--- src/rtl/ifu32.sv ---
// ifu32: single-outstanding instruction fetch unit with redirect handling.
// Optional misaligned-target fault state enabled by IFU32_MISALIGN_CHECK_EN.
module ifu32 #(
   parameter int WIDTH = 32,
   parameter logic [WIDTH-1:0] RESET_PC = 32'h8000_0000
) (
   input  logic             clk,
   input  logic             rst_n,
   input  logic             redirect_valid,
   input  logic [WIDTH-1:0] redirect_pc,
   output logic             imem_req,
   output logic [WIDTH-1:0] imem_addr,
   input  logic             imem_ack,
   input  logic [WIDTH-1:0] imem_rdata,
   output logic             inst_valid,
   output logic [WIDTH-1:0] inst,
   output logic [WIDTH-1:0] inst_pc,
   input  logic             inst_ready,
   output logic             fault
);
   typedef enum logic [1:0] {
      FETCH,
      HOLD,
      DROP
`ifdef IFU32_MISALIGN_CHECK_EN
      , FAULT
`endif
   } state_t;
   state_t state, state_n, land;
   logic [WIDTH-1:0] pc, pc_n, drop_addr, drop_addr_n, tgt, dest;
   logic capture;
   assign dest = redirect_valid ? tgt : pc;
`ifdef IFU32_MISALIGN_CHECK_EN
   logic tgt_ok;
   assign tgt = redirect_pc;
   assign tgt_ok = ~|redirect_pc[1:0];
   assign land = |dest[1:0] ? FAULT : FETCH;
   assign fault = state == FAULT;
`else
   assign tgt = redirect_pc & ~WIDTH'(3);
   assign land = dest[0] ? FETCH : FETCH;
   assign fault = 1'b0;
`endif
   assign imem_req = rst_n && (state == FETCH || state == DROP);
   // DROP keeps presenting the abandoned request's address until its ack
   assign imem_addr = state == DROP ? drop_addr : pc;
   assign inst_valid = state == HOLD;
   assign capture = state == FETCH && imem_ack && !redirect_valid;
   always_ff @(posedge clk or negedge rst_n) begin
      if (!rst_n) begin
         state <= FETCH;
         pc <= RESET_PC;
         drop_addr <= '0;
         inst <= '0;
         inst_pc <= '0;
      end else begin
         state <= state_n;
         pc <= pc_n;
         drop_addr <= drop_addr_n;
         if (capture) begin
            inst <= imem_rdata;
            inst_pc <= pc;
         end
      end
   end
   always_comb begin
      state_n = state;
      pc_n = pc;
      drop_addr_n = drop_addr;
      case (state)
         FETCH: begin
            if (redirect_valid) begin
               pc_n = tgt;
               drop_addr_n = pc;
               state_n = imem_ack ? land : DROP;
            end else if (imem_ack) begin
               state_n = HOLD;
            end
         end
         HOLD: begin
            if (redirect_valid) begin
               pc_n = tgt;
               state_n = land;
            end else if (inst_ready) begin
               pc_n = pc + WIDTH'(4);
               state_n = FETCH;
            end
         end
         DROP: begin
            pc_n = dest;
            state_n = imem_ack ? land : DROP;
         end
`ifdef IFU32_MISALIGN_CHECK_EN
         FAULT: begin
            if (redirect_valid && tgt_ok) begin
               pc_n = tgt;
               state_n = FETCH;
            end
         end
`endif
         default: state_n = FETCH;
      endcase
   end
endmodule

--- config.mk ---
export PLATFORM = ihp-sg13g2
export DESIGN_NAME = ifu32
export DESIGN_NICKNAME = d
export VERILOG_FILES = /design/src/rtl/ifu32.sv
export SDC_FILE = /design/constraint.sdc
export NUM_CORES = 1
export LEC_CHECK = 0
export BUFFER_PORTS_ARGS = -buffer_cell sg13g2_buf_2
export CORE_MARGIN = 20
export CORE_UTILIZATION = 45
export CTS_CLUSTER_DIAMETER = 60
export DETAILED_ROUTE_END_ITERATION = 8
export PLACE_DENSITY = 0.7
export RECOVER_POWER = 100
export SLEW_MARGIN = 20
export SYNTH_ARGS = -nofsm -noshare
export SYNTH_HDL_FRONTEND = slang
export SYNTH_SLANG_ARGS = --single-unit
--- constraint.sdc ---
create_clock -name clk -period 1.73 [get_ports clk]
set_input_delay 0.346 -clock clk [delete_from_list [all_inputs] [get_ports clk]]
set_output_delay 0.346 -clock clk [all_outputs]
set_load 0.005 [all_outputs]
Yosys cells after proc, flatten, opt, wreduce, memory -nomap -nowiden
Index checks and enable logic that the tools add are counted.

cells by class
  equal/unequal tests = 5
  $add $sub $neg = 1
  reductions and logical operators = 11
  mux-type cells = 11

operators by type and width
  cell                     count
  $mux W32                 4
  $pmux W32 S2             1
  $add A32 B3 Y32 const B  1
  $mux W2                  5
  $pmux W2 S3              1
  $reduce_and A2 Y1        2
  $logic_and A1 B1 Y1      3
  $ne A3 B2 Y1 const B     1
  $ne A3 B3 Y1 const B     1
  $reduce_and A3 Y1        1
  $eq A2 B1 Y1 const B     1
  $eq A2 B2 Y1 const B     1
  $logic_not A2 Y1         1
  $ne A2 B1 Y1 const B     1
  $reduce_bool A2 Y1       1
  $reduce_or A2 Y1         1
  $logic_not A1 Y1         1
  $logic_or A1 B1 Y1       1

storage, ports and cells
  input bits = 69
  register bits after elaboration = 130
  word-level logic and storage cells = 33
  output and inout port bits = 99

Logic depth before layout (Yosys ltp)
Gate-level depths: netlist of run 1.

  depth in word-level cells = 4
  gate-level depth with buffers = 8
  depth with buffers taken out = 5

Least setup slack after synthesis of run 1
No wires, ideal clock.

  path kind = reg2reg
  start point = reg pc[7]
  end point = reg pc[26]
  data required time = 1.609 ns
  setup time = 0.121 ns
  path slack = 0.416 ns
  cell stages (with the launch flop) = 7
  data arrival time = 1.193 ns
  cell sequence = dfrbpq_1 > buf_4 > nand4_1 > nor4_2 > nand4_1 > or4_1 > nand4_1

between the ends
  longest elaborated chain between the ends = 4

RTL lines
  element                   RTL line  RTL
  start: declaration        30        logic [WIDTH-1:0] pc, pc_n, drop_addr, drop_addr_n, tgt, dest;
  start signal: assignment  58        pc <= pc_n;
  $add A32 B3 Y32           85        pc_n = pc + WIDTH'(4);
  $mux W32                  84        end else if (inst_ready) begin
  $mux W32                  81        if (redirect_valid) begin
  $pmux W32 S2              70        case (state)

Every way passes these cells. The select of a mux whose other input is x is not followed.
A chain may end at the register's enable or synchronous reset.

Final worst setup path of run 1
  start point = reg state[1]
  end point = out imem_addr[9]

between the ends
  longest elaborated chain between the ends = 2

RTL lines
  element                   RTL line  RTL
  start: declaration        29        state_t state, state_n, land;
  start signal: assignment  57        state <= state_n;
  $eq A2 B2 Y1              46        assign imem_addr = state == DROP ? drop_addr : pc;
  $mux W32                  46
  end: declaration          12        output logic [WIDTH-1:0] imem_addr,

Every way passes these cells.

==> results.txt, run 1 <==
----------------------------------------------------
[Run status]
  Result of the run ... complete, but fails checks
  Violations in the final reports ... fanout limit

[Route]
  Post-route DRC ... 0
  Iteration-0 DRC Markers ... 231
  WL Metal2 ... 12400 um
  Number of nets with antenna violations after detailed routing ... 0
  Amount of wire on Metal4 after detailed routing ... 605 um
  Pre-antenna DRT Iters ... 4
  Uppermost metal layer occupied by signal nets ... Metal4
  Via density per instance ... 6.21
  Via count ... 4943
  DR WL/cell ... 30.6 um
  Metal3 Wirelength ... 11300 um
  Total Routed Length ... 24400 um

[Global routing]
  Congestion Overflow GR ... 0
  Number of global-route vias before repair ... 5180
  Initial antenna violation count ... 0
  Wire length of the first global-routing pass ... 37300 um
  Largest net degree at the start of global routing ... 17
  Total global-route track usage ... 0.0852

[STA]
  Post-route minimum period ... 1.62 ns
  Share of the cycle needed by the critical path after routing ... 0.939
  Fin worst setup slack ... 0.106 ns
  Slew at the pin closest to its max-slew limit ... 0.393 ns
  Pins over their fanout limit ... 1
  F_max ... 0.616 GHz
  Final Slew Violations ... 0
  Post-route setup TNS ... 0 ns
  Setup clock skew after layout ... 0.00739 ns
  Final setup violation count ... 0
  Worst slew margin relative to its limit ... 0.843
  Final Hold Fails ... 0

[Layout]
  Area taken by flip-flops and latches ... 6080 sq um
  Proportion of layout cells with a drive suffix above 1 ... 0.167
  Area used by multi-input combinational logic ... 4130 sq um
  Area added between synthesis and finish ... 28.9%
  Net total in the final layout ... 863
  Number of inserted filler cells in the final layout ... 1209
  Utilization of the core after routing ... 0.595
  Antenna diode count ... 0

[Synthesis]
  Netlist area before placement ... 10800 sq um
  Per-instance average area after synthesis ... 19.9 sq um
  Flip-flop and latch count after synthesis ... 124
  Sequential fraction of the synthesis area ... 0.565
  Number of distinct library cells after synthesis ... 27
  Top FF cell, synth ... sg13g2_dfrbpq_1
  Number of instances in the synthesized netlist ... 542
  Count of yosys warnings during synthesis ... 1

[Place]
  Post-Place Setup Slack ... 0.155 ns
  I/O Buffers ... 160
  Final estimated routing congestion in global placement ... 0.605
  Placed wire-length estimate ... 18800 um

[Floorplan]
  # IOs ... 168
  Std-Cell Rows ... 40
  Total die area ... 37900 sq um
  Starting Density ... 0.462
  Number of tap cells added at floorplan ... 0
  Core outline area ... 23300 sq um
  Chip Width ... 195 um
  Die height ... 195 um

[Pwr]
  Tot Pwr ... 10100 uW
  Static power due to leakage ... 0.692 uW
  Part of the total power dissipated in combinational logic ... 0.126
  PD cells ... 731 nW/um^2
  NetSw ... 1970 uW
  Total internal power ... 8170 uW
  Maximum resistive drop on vdd ... 19.2 mV
  Share of total power in the clock network ... 0.379
  Switching share of total power ... 0.194
  Part of the power in registers ... 0.495

[Worst setup path]
  Worst Path Required ... 1.38 ns
  Critical-path maximum fanout ... 7
  Worst Path Arrival ... 1.28 ns
  Critical Setup Path Class ... reg -> out
  Kind of launch point of the worst setup path ... flip-flop
  Nature of the critical path endpoint ... output port

[Job]
  Max-Cap Viols ... 0

[Clock network]
  Max Root-Sink Buffers ... 3
  Clock latency at the later pin of the worst-skew pair ... 0.37 ns
  CTS tree ... done
  TritonCTS Buffers ... 49
  Register clock-pin slew on the reported worst setup and hold paths ... 0.02 ns
  Sink count of the clock tree ... 124
  Number of H-tree levels ... 5
  Clock root buffer master ... sg13g2_buf_8

[Hold path]
  Worst min-delay path category ... in -> reg

----------------------------------------------------
-- routing by layer --
layer   vias up  global-route usage
Metal1     2518                   -
Metal2     2325               0.205
Metal3      100               0.141
Metal4        0             0.00221
Metal5        -                   0
-- sequential cells by signal (all words and copies together), names as in the netlist --
signal and cells:
inst 32, drop_addr 30, state 2, pc 30, inst_pc 30
-- cell usage in the layout (no fill, tap or decap), types with 2 or more instances in the layout --
cell type / instances
sg13g2_mux2_1: 103
sg13g2_and4_1: 6
sg13g2_or4_1: 2
sg13g2_tielo: 5
sg13g2_dfrbpq_1: 123
sg13g2_nor3_1: 22
sg13g2_buf_2: 82
sg13g2_nand3_1: 22
sg13g2_a221oi_1: 2
sg13g2_buf_8: 33
sg13g2_nand4_1: 16
sg13g2_inv_1: 16
sg13g2_a21o_1: 8
sg13g2_nor2b_1: 4
sg13g2_nor4_1: 6
sg13g2_nand2_1: 34
sg13g2_o21ai_1: 49
sg13g2_nand3b_1: 2
sg13g2_a22oi_1: 8
sg13g2_and2_1: 4
sg13g2_buf_16: 16
sg13g2_nand2b_1: 8
sg13g2_nor2_1: 13
sg13g2_buf_1: 178
sg13g2_and3_1: 8
sg13g2_a21oi_1: 23
-- power groups by stage --
stage | sequential [uW] | combinational (uW) | clock, uW
after global routing | 5080 | 1420 | 4010
after floorplan | 4950 | 729 | 0
after CTS | 5030 | 1410 | 3870
after detailed placement | 5040 | 1400 | 0
final | 5010 | 1280 | 3840
after global placement | 5020 | 1370 | 0
-- cell usage after synthesis (all sizes together) (12+ instances only) --
cell	number	area share
nand3	22	0.019
buf	63	0.044
nor3	22	0.019
nor2	13	0.0088
a21oi	23	0.019
nand4	16	0.016
nand2	34	0.023
o21ai	49	0.041
dfrbpq	124	0.56
inv	12	0.0061
mux2	103	0.17
-- per-stage QoR --
step                      instance area [sq um]  std cells  hold slack (ns)
after floorplan                           10800        546            0.270
after global placement                    12500        738            0.273
after detailed placement                  12500        739            0.278
after CTS                                 14000        792            0.101
after global routing                      13900        796           0.0839
final                                     13900        796            0.114
-- worst paths after layout --
path	from	to	slack (ns)	cells after the start
worst max-delay path	state[1]	imem_addr[9]	0.11	5
worst min-delay path	imem_ack	state[1]	0.11	2
worst max register to register	pc[13]	pc[26]	0.11	6
worst min register to register	inst_pc[19]	inst_pc[19]	0.28	2
max in group asynchronous	rst_n	inst[3]	0.76	4
min in group asynchronous	rst_n	pc[12]	0.30	1
-- layout make-up --
| class | instances | area share |
|---|---|---|
| tie | 5 | 0.00262 |
| multi-input combinational | 342 | 0.298 |
| timing repair buffer | 260 | 0.147 |
| inverter | 12 | 0.00471 |
| clock buffer | 49 | 0.108 |
| sequential | 124 | 0.438 |
| clock inverter | 4 | 0.00157 |
-- logic make-up (layout without fill, tap and decap cells) --
group,count (synthesis),in the layout,synth area share
other,1,5,0.000674
muxes,103,103,0.174
AOI/OAI and AO/OA,90,90,0.0809
DFF,124,124,0.565
and+or+nand+nor,149,149,0.130
buffers and inverters,75,325,0.0504
-- worst max-delay path: stages, from the launching register on --
cell and delay [ns]:
sg13g2_dfrbpq_2 0.21, sg13g2_nor2b_2 0.14, sg13g2_buf_2 0.14, sg13g2_buf_2 0.15, sg13g2_mux2_1 0.18, sg13g2_buf_2 0.08
-- timing repair --
action | CTS | global route
setup buffers | 0 | 5
pin swaps | 0 | 3
endpoints found under the setup margin | 19 | 24
hold buffers | 0 | 0
endpoints found under the hold margin | 0 | 0
resized for setup | 4 | 2
(Power assumes the default switching activity.)
==> run 2, diff against run 1 <==
--- a/config.mk
+++ b/config.mk
@@ -7,10 +7,9 @@
 export LEC_CHECK = 0
 export BUFFER_PORTS_ARGS = -buffer_cell sg13g2_buf_2
 export CORE_MARGIN = 20
-export CORE_UTILIZATION = 45
+export CORE_UTILIZATION = 27
 export CTS_CLUSTER_DIAMETER = 60
 export DETAILED_ROUTE_END_ITERATION = 8
-export PLACE_DENSITY = 0.7
 export RECOVER_POWER = 100
 export SLEW_MARGIN = 20
 export SYNTH_ARGS = -nofsm -noshare
==> results.txt, run 2 (same netlist as run 1, synthesis figures left out) <==
----------------------------------------------------
[Run status]
  Result of the run ... complete, but fails checks
  Violations in the final reports ... fanout limit

[Worst setup path]
  Worst Path Required ... 1.38 ns
  Critical path buffers and inverters ... 3
  Kind of launch point of the worst setup path ... flip-flop
  Worst Path Arrival ... 1.28 ns
  Largest stage delay on the critical path ... 0.24 ns
  Slowest cell on crit path ... sg13g2_dfrbpq_1
  Nature of the critical path endpoint ... output port
  Critical Setup Path Class ... reg -> out
  Cells traversed along the worst timing path ... nor2b_2, buf_8, buf_2, mux2_1, buf_1
  Critical-path maximum fanout ... 8
  Crit-path leading delay family ... buffers and inverters

[Global routing]
  Congestion Overflow GR ... 0
  Wire length of the first global-routing pass ... 38700 um
  Largest net degree at the start of global routing ... 17
  Initial antenna violation count ... 0
  Total global-route track usage ... 0.0604
  Number of global-route vias before repair ... 5027

[Route]
  Metal3 Wirelength ... 12900 um
  Post-route DRC ... 0
  Pre-antenna DRT Iters ... 4
  Iteration-0 DRC Markers ... 200
  DR WL/cell ... 33.7 um
  WL Metal2 ... 13200 um
  Via density per instance ... 6.14
  Via count ... 4860
  Number of nets with antenna violations after detailed routing ... 0
  Total Routed Length ... 26700 um
  Amount of wire on Metal4 after detailed routing ... 566 um

[Pwr]
  PD cells ... 735 nW/um^2
  Static power due to leakage ... 1.67 uW
  Maximum resistive drop on vdd ... 5.09 mV

[Clock network]
  Clock root buffer master ... sg13g2_buf_8
  Max Root-Sink Buffers ... 3
  Clock latency at the later pin of the worst-skew pair ... 0.37 ns
  Sink count of the clock tree ... 124
  Post-CTS setup-driven buffer insertion count ... 0
  CTS tree ... done
  TritonCTS Buffers ... 49
  Register clock-pin slew on the reported worst setup and hold paths ... 0.03 ns
  Quantity of hold-fixing buffers added after cts ... 0
  Number of H-tree levels ... 5

[STA]
  Hold_ws ... 0.119 ns
  Setup clock skew after layout ... 0.00922 ns
  Final setup violation count ... 0
  Post-route minimum period ... 1.62 ns
  Final Slew Violations ... 0
  Pins over their fanout limit ... 1
  Slew at the pin closest to its max-slew limit ... 0.380 ns
  Setup repair after global routing missed its margin ... no
  Share of the cycle needed by the critical path after routing ... 0.938
  Post-route setup TNS ... 0 ns
  Final Hold Fails ... 0
  Worst slew margin relative to its limit ... 0.849
  F_max ... 0.616 GHz

[Floorplan]
  Starting Density ... 0.275
  Std-Cell Rows ... 52
  Number of tap cells added at floorplan ... 0
  Chip Width ... 240 um
  # IOs ... 168
  Total die area ... 57400 sq um
  Core outline area ... 39200 sq um
  Die height ... 240 um

[Layout]
  Proportion of layout cells with a drive suffix above 1 ... 0.164
  Area added between synthesis and finish ... 28.8%
  Commonest cells after routing, fill and taps aside ... sg13g2_buf_1 (176), sg13g2_dfrbpq_1 (124), sg13g2_mux2_1 (103)
  Non-filler cells in the finished layout ... 791
  Register containing the most flip-flops in the final layout ... inst
  Utilization of the core after routing ... 0.354
  Most common library cell in the layout ignoring fill and taps ... sg13g2_buf_1
  Area of all placed cells without fillers ... 13900 sq um
  Antenna diode count ... 0
  Net total in the final layout ... 858
  Flip-flop count of the largest register, all copies and words added ... 32
  Number of inserted filler cells in the final layout ... 2502

[Job]
  Max-Cap Viols ... 0

[Place]
  Placed wire-length estimate ... 20500 um
  Instance count after placement with tap cells included ... 738
  Placed Instance Area ... 12500 sq um
  I/O Buffers ... 160
  Final estimated routing congestion in global placement ... 0.548

[Hold path]
  Worst min-delay path category ... in -> reg

----------------------------------------------------
-- run 2: cell type report --
cell class                 instances  area, sq um  share of cell area
sequential                       124         6070               0.438
multi-input combinational        342         4140               0.299
timing repair buffer             255         2010               0.145
clock buffer                      49         1500               0.109
inverter                          12         65.3             0.00471
tie                                5         36.3             0.00262
clock inverter                     4         21.8             0.00157
-- run 2: final timing paths --
path | start | endpoint | slack (ns) | depth (start not counted)
min in group asynchronous | rst_n | inst_pc[3] | 0.43 | 1
max in group asynchronous | rst_n | drop_addr[24] | 0.73 | 3
worst max register to register | pc[3] | pc[26] | 0.19 | 7
worst min register to register | inst_pc[18] | inst_pc[18] | 0.27 | 2
worst max-delay path | state[1] | imem_addr[21] | 0.11 | 5
worst min-delay path | imem_ack | state[1] | 0.12 | 2
-- run 2: repair_timing --
item,in CTS,in global routing
resized for setup,2,3
endpoints found under the setup margin,8,23
pin swaps,0,0
endpoints found under the hold margin,0,0
-- run 2: routing by layer --
metal | share of wire | vias up | global-route usage
Metal5 | 0.00053 | - | 0
Metal4 | 0.021 | 4 | 0.000528
Metal3 | 0.48 | 102 | 0.104
Metal1 | - | 2516 | -
Metal2 | 0.49 | 2238 | 0.141
-- run 2: metrics by stage --
stage | worst slack, ns | power, uW
2_1_floorplan | 0.416 | 5680
3_3_place_gp | 0.169 | 6450
3_5_place_dp | 0.178 | 6470
4_1_cts | 0.000511 | 10400
5_1_grt | 0.00724 | 10600
6_report | 0.107 | 10200
-- run 2: power by group --
part           internal [uW]  switching (uW)
clock network           2740            1140
registers               4740             273
logic                    681             608
total                   8160            2020
==> run 3, diff against run 2 <==
--- a/config.mk
+++ b/config.mk
@@ -10,7 +10,7 @@
 export CORE_UTILIZATION = 27
 export CTS_CLUSTER_DIAMETER = 60
 export DETAILED_ROUTE_END_ITERATION = 8
-export RECOVER_POWER = 100
+export GPL_TIMING_DRIVEN = 0
 export SLEW_MARGIN = 20
 export SYNTH_ARGS = -nofsm -noshare
 export SYNTH_HDL_FRONTEND = slang
==> results.txt, run 3 (same netlist as run 1, synthesis figures left out) <==
----------------------------------------------------
[Run status]
  Result of the run ... complete, but fails checks
  Violations in the final reports ... fanout limit

[STA]
  Worst slew margin relative to its limit ... 0.853
  Post-route minimum period ... 1.66 ns
  Setup clock skew after layout ... 0.00821 ns
  Pins over their fanout limit ... 1
  Final Hold Fails ... 0
  Share of the cycle needed by the critical path after routing ... 0.961
  Setup repair after global routing missed its margin ... yes
  F_max ... 0.601 GHz
  Fin worst setup slack ... 0.0672 ns
  Final setup violation count ... 0
  Slew at the pin closest to its max-slew limit ... 0.368 ns
  Final Slew Violations ... 0

[Layout]
  Flip-flop count of the largest register, all copies and words added ... 32
  Number of inserted filler cells in the final layout ... 2432
  Antenna diode count ... 0
  Area added between synthesis and finish ... 34.0%
  Proportion of layout cells with a drive suffix above 1 ... 0.297
  Most common library cell in the layout ignoring fill and taps ... sg13g2_buf_2
  Register containing the most flip-flops in the final layout ... inst
  Net total in the final layout ... 884
  Commonest cells after routing, fill and taps aside ... sg13g2_buf_2 (172), sg13g2_dfrbpq_1 (122), sg13g2_mux2_1 (103)

[Floorplan]
  Core outline area ... 39200 sq um
  Total die area ... 57400 sq um
  # IOs ... 168
  Starting Density ... 0.275
  Die height ... 240 um
  Chip Width ... 240 um
  Number of tap cells added at floorplan ... 0
  Std-Cell Rows ... 52

[Pwr]
  Tot Pwr ... 10400 uW
  Maximum resistive drop on vdd ... 14.5 mV
  PD cells ... 721 nW/um^2
  Static power due to leakage ... 1.66 uW

[Route]
  Number of nets with antenna violations after detailed routing ... 0
  Iteration-0 DRC Markers ... 364
  Post-route DRC ... 0
  Via count ... 5180
  Via density per instance ... 6.34
  DR WL/cell ... 36.7 um
  Pre-antenna DRT Iters ... 5
  Total Routed Length ... 30000 um

[Worst setup path]
  Kind of launch point of the worst setup path ... flip-flop
  Critical-path maximum fanout ... 8
  Worst Path Required ... 1.38 ns
  Worst Path Arrival ... 1.32 ns
  Critical Setup Path Class ... reg -> out
  Worst flop-to-flop path startpoint ... state[1]
  Setup crit start ... state[0]
  Nature of the critical path endpoint ... output port

[Global routing]
  Total global-route track usage ... 0.0679
  Number of global-route vias before repair ... 5363
  Largest net degree at the start of global routing ... 17
  Initial antenna violation count ... 0
  Congestion Overflow GR ... 0
  Wire length of the first global-routing pass ... 42800 um

[Hold path]
  HP Start ... imem_ack
  Worst min-delay path category ... in -> reg

[Job]
  Max-Cap Viols ... 0

[Place]
  Final estimated routing congestion in global placement ... 0.549
  I/O Buffers ... 160
  Post-Place Setup Slack ... -0.245 ns
  Placed wire-length estimate ... 23300 um

[Clock network]
  Clock root buffer master ... sg13g2_buf_8
  Sink count of the clock tree ... 124
  Number of H-tree levels ... 5
  Register clock-pin slew on the reported worst setup and hold paths ... 0.03 ns
  TritonCTS Buffers ... 49
  CTS tree ... done
  Clock latency at the later pin of the worst-skew pair ... 0.37 ns
  Max Root-Sink Buffers ... 3

----------------------------------------------------
run 3: cell types whose count changed in the layout (fill, tap and decap cells not counted):
cell	delta
sg13g2_nor2_1	-1
sg13g2_buf_1	-81
sg13g2_nor4_2	+1
sg13g2_nor4_1	-1
sg13g2_buf_8	+10
sg13g2_dfrbpq_2	+2
sg13g2_dfrbpq_1	-2
sg13g2_nand2_1	-2
sg13g2_nand2_2	+2
sg13g2_nor2_2	+1
sg13g2_buf_4	+2
sg13g2_buf_2	+95
run 3: area by class of cell:
type	count	area (sq um)	area share
multi-input combinational	342	4160	0.289
buffer	62	568	0.0394
inverter	12	65.3	0.00453
clock buffer	49	1500	0.104
clock inverter	4	21.8	0.00151
timing repair buffer	219	1980	0.138
sequential	124	6080	0.421
tie	5	36.3	0.00252
run 3: critical path, stage by stage (launching register included):
cell	delay, ns
sg13g2_dfrbpq_2	0.20
sg13g2_buf_8	0.08
sg13g2_buf_8	0.08
sg13g2_nor2b_2	0.07
sg13g2_buf_8	0.10
sg13g2_buf_8	0.07
sg13g2_buf_8	0.08
sg13g2_nand2_2	0.06
sg13g2_o21ai_1	0.07
sg13g2_buf_2	0.14
run 3: layer usage:
layer / routed length [um] / vias up / global-route usage
Metal3: 14100 / 214 / 0.114
Metal1: - / 2575 / -
Metal2: 14600 / 2387 / 0.160
Metal5: 40 / - / 0
Metal4: 1360 / 4 / 0.00234
run 3: report_power, final:
| group | switching, uW | total (uW) | internal (uW) |
|---|---|---|---|
| Combinational | 707 | 1550 | 841 |
| Clock | 1140 | 3880 | 2740 |
| Sequential | 230 | 4970 | 4740 |
| Total | 2080 | 10400 | 8320 |
run 3: worst paths after layout:
kind,to,slack [ns],cells after the start
max,imem_addr[14],0.07,9
min,state[1],0.11,2
max reg2reg,pc[19],0.08,9
min reg2reg,inst_pc[19],0.28,2
max in group asynchronous,inst[22],0.58,5
min in group asynchronous,drop_addr[26],0.36,2
run 3: per-stage QoR:
step                utilization  TNS (ns)  instance area [sq um]  hold slack [ns]  instances
CTS                       0.366         0                  14300           0.0877        816
global route              0.368    -0.144                  14400           0.0837        817
floorplan                     -         0                  10800            0.270        546
detailed placement        0.323     -6.36                  12700            0.276        764
global placement          0.313    -52.87                  12200            0.272        706
finish                    0.368         0                  14400            0.110        817
run 3: what timing repair did:
| action | CTS | global route |
|---|---|---|
| resized for setup | 34 | 9 |
| setup endpoints to repair | 83 | 56 |
| pin swaps | 2 | 2 |
| setup buffers | 0 | 2 |
| hold buffers | 0 | 0 |
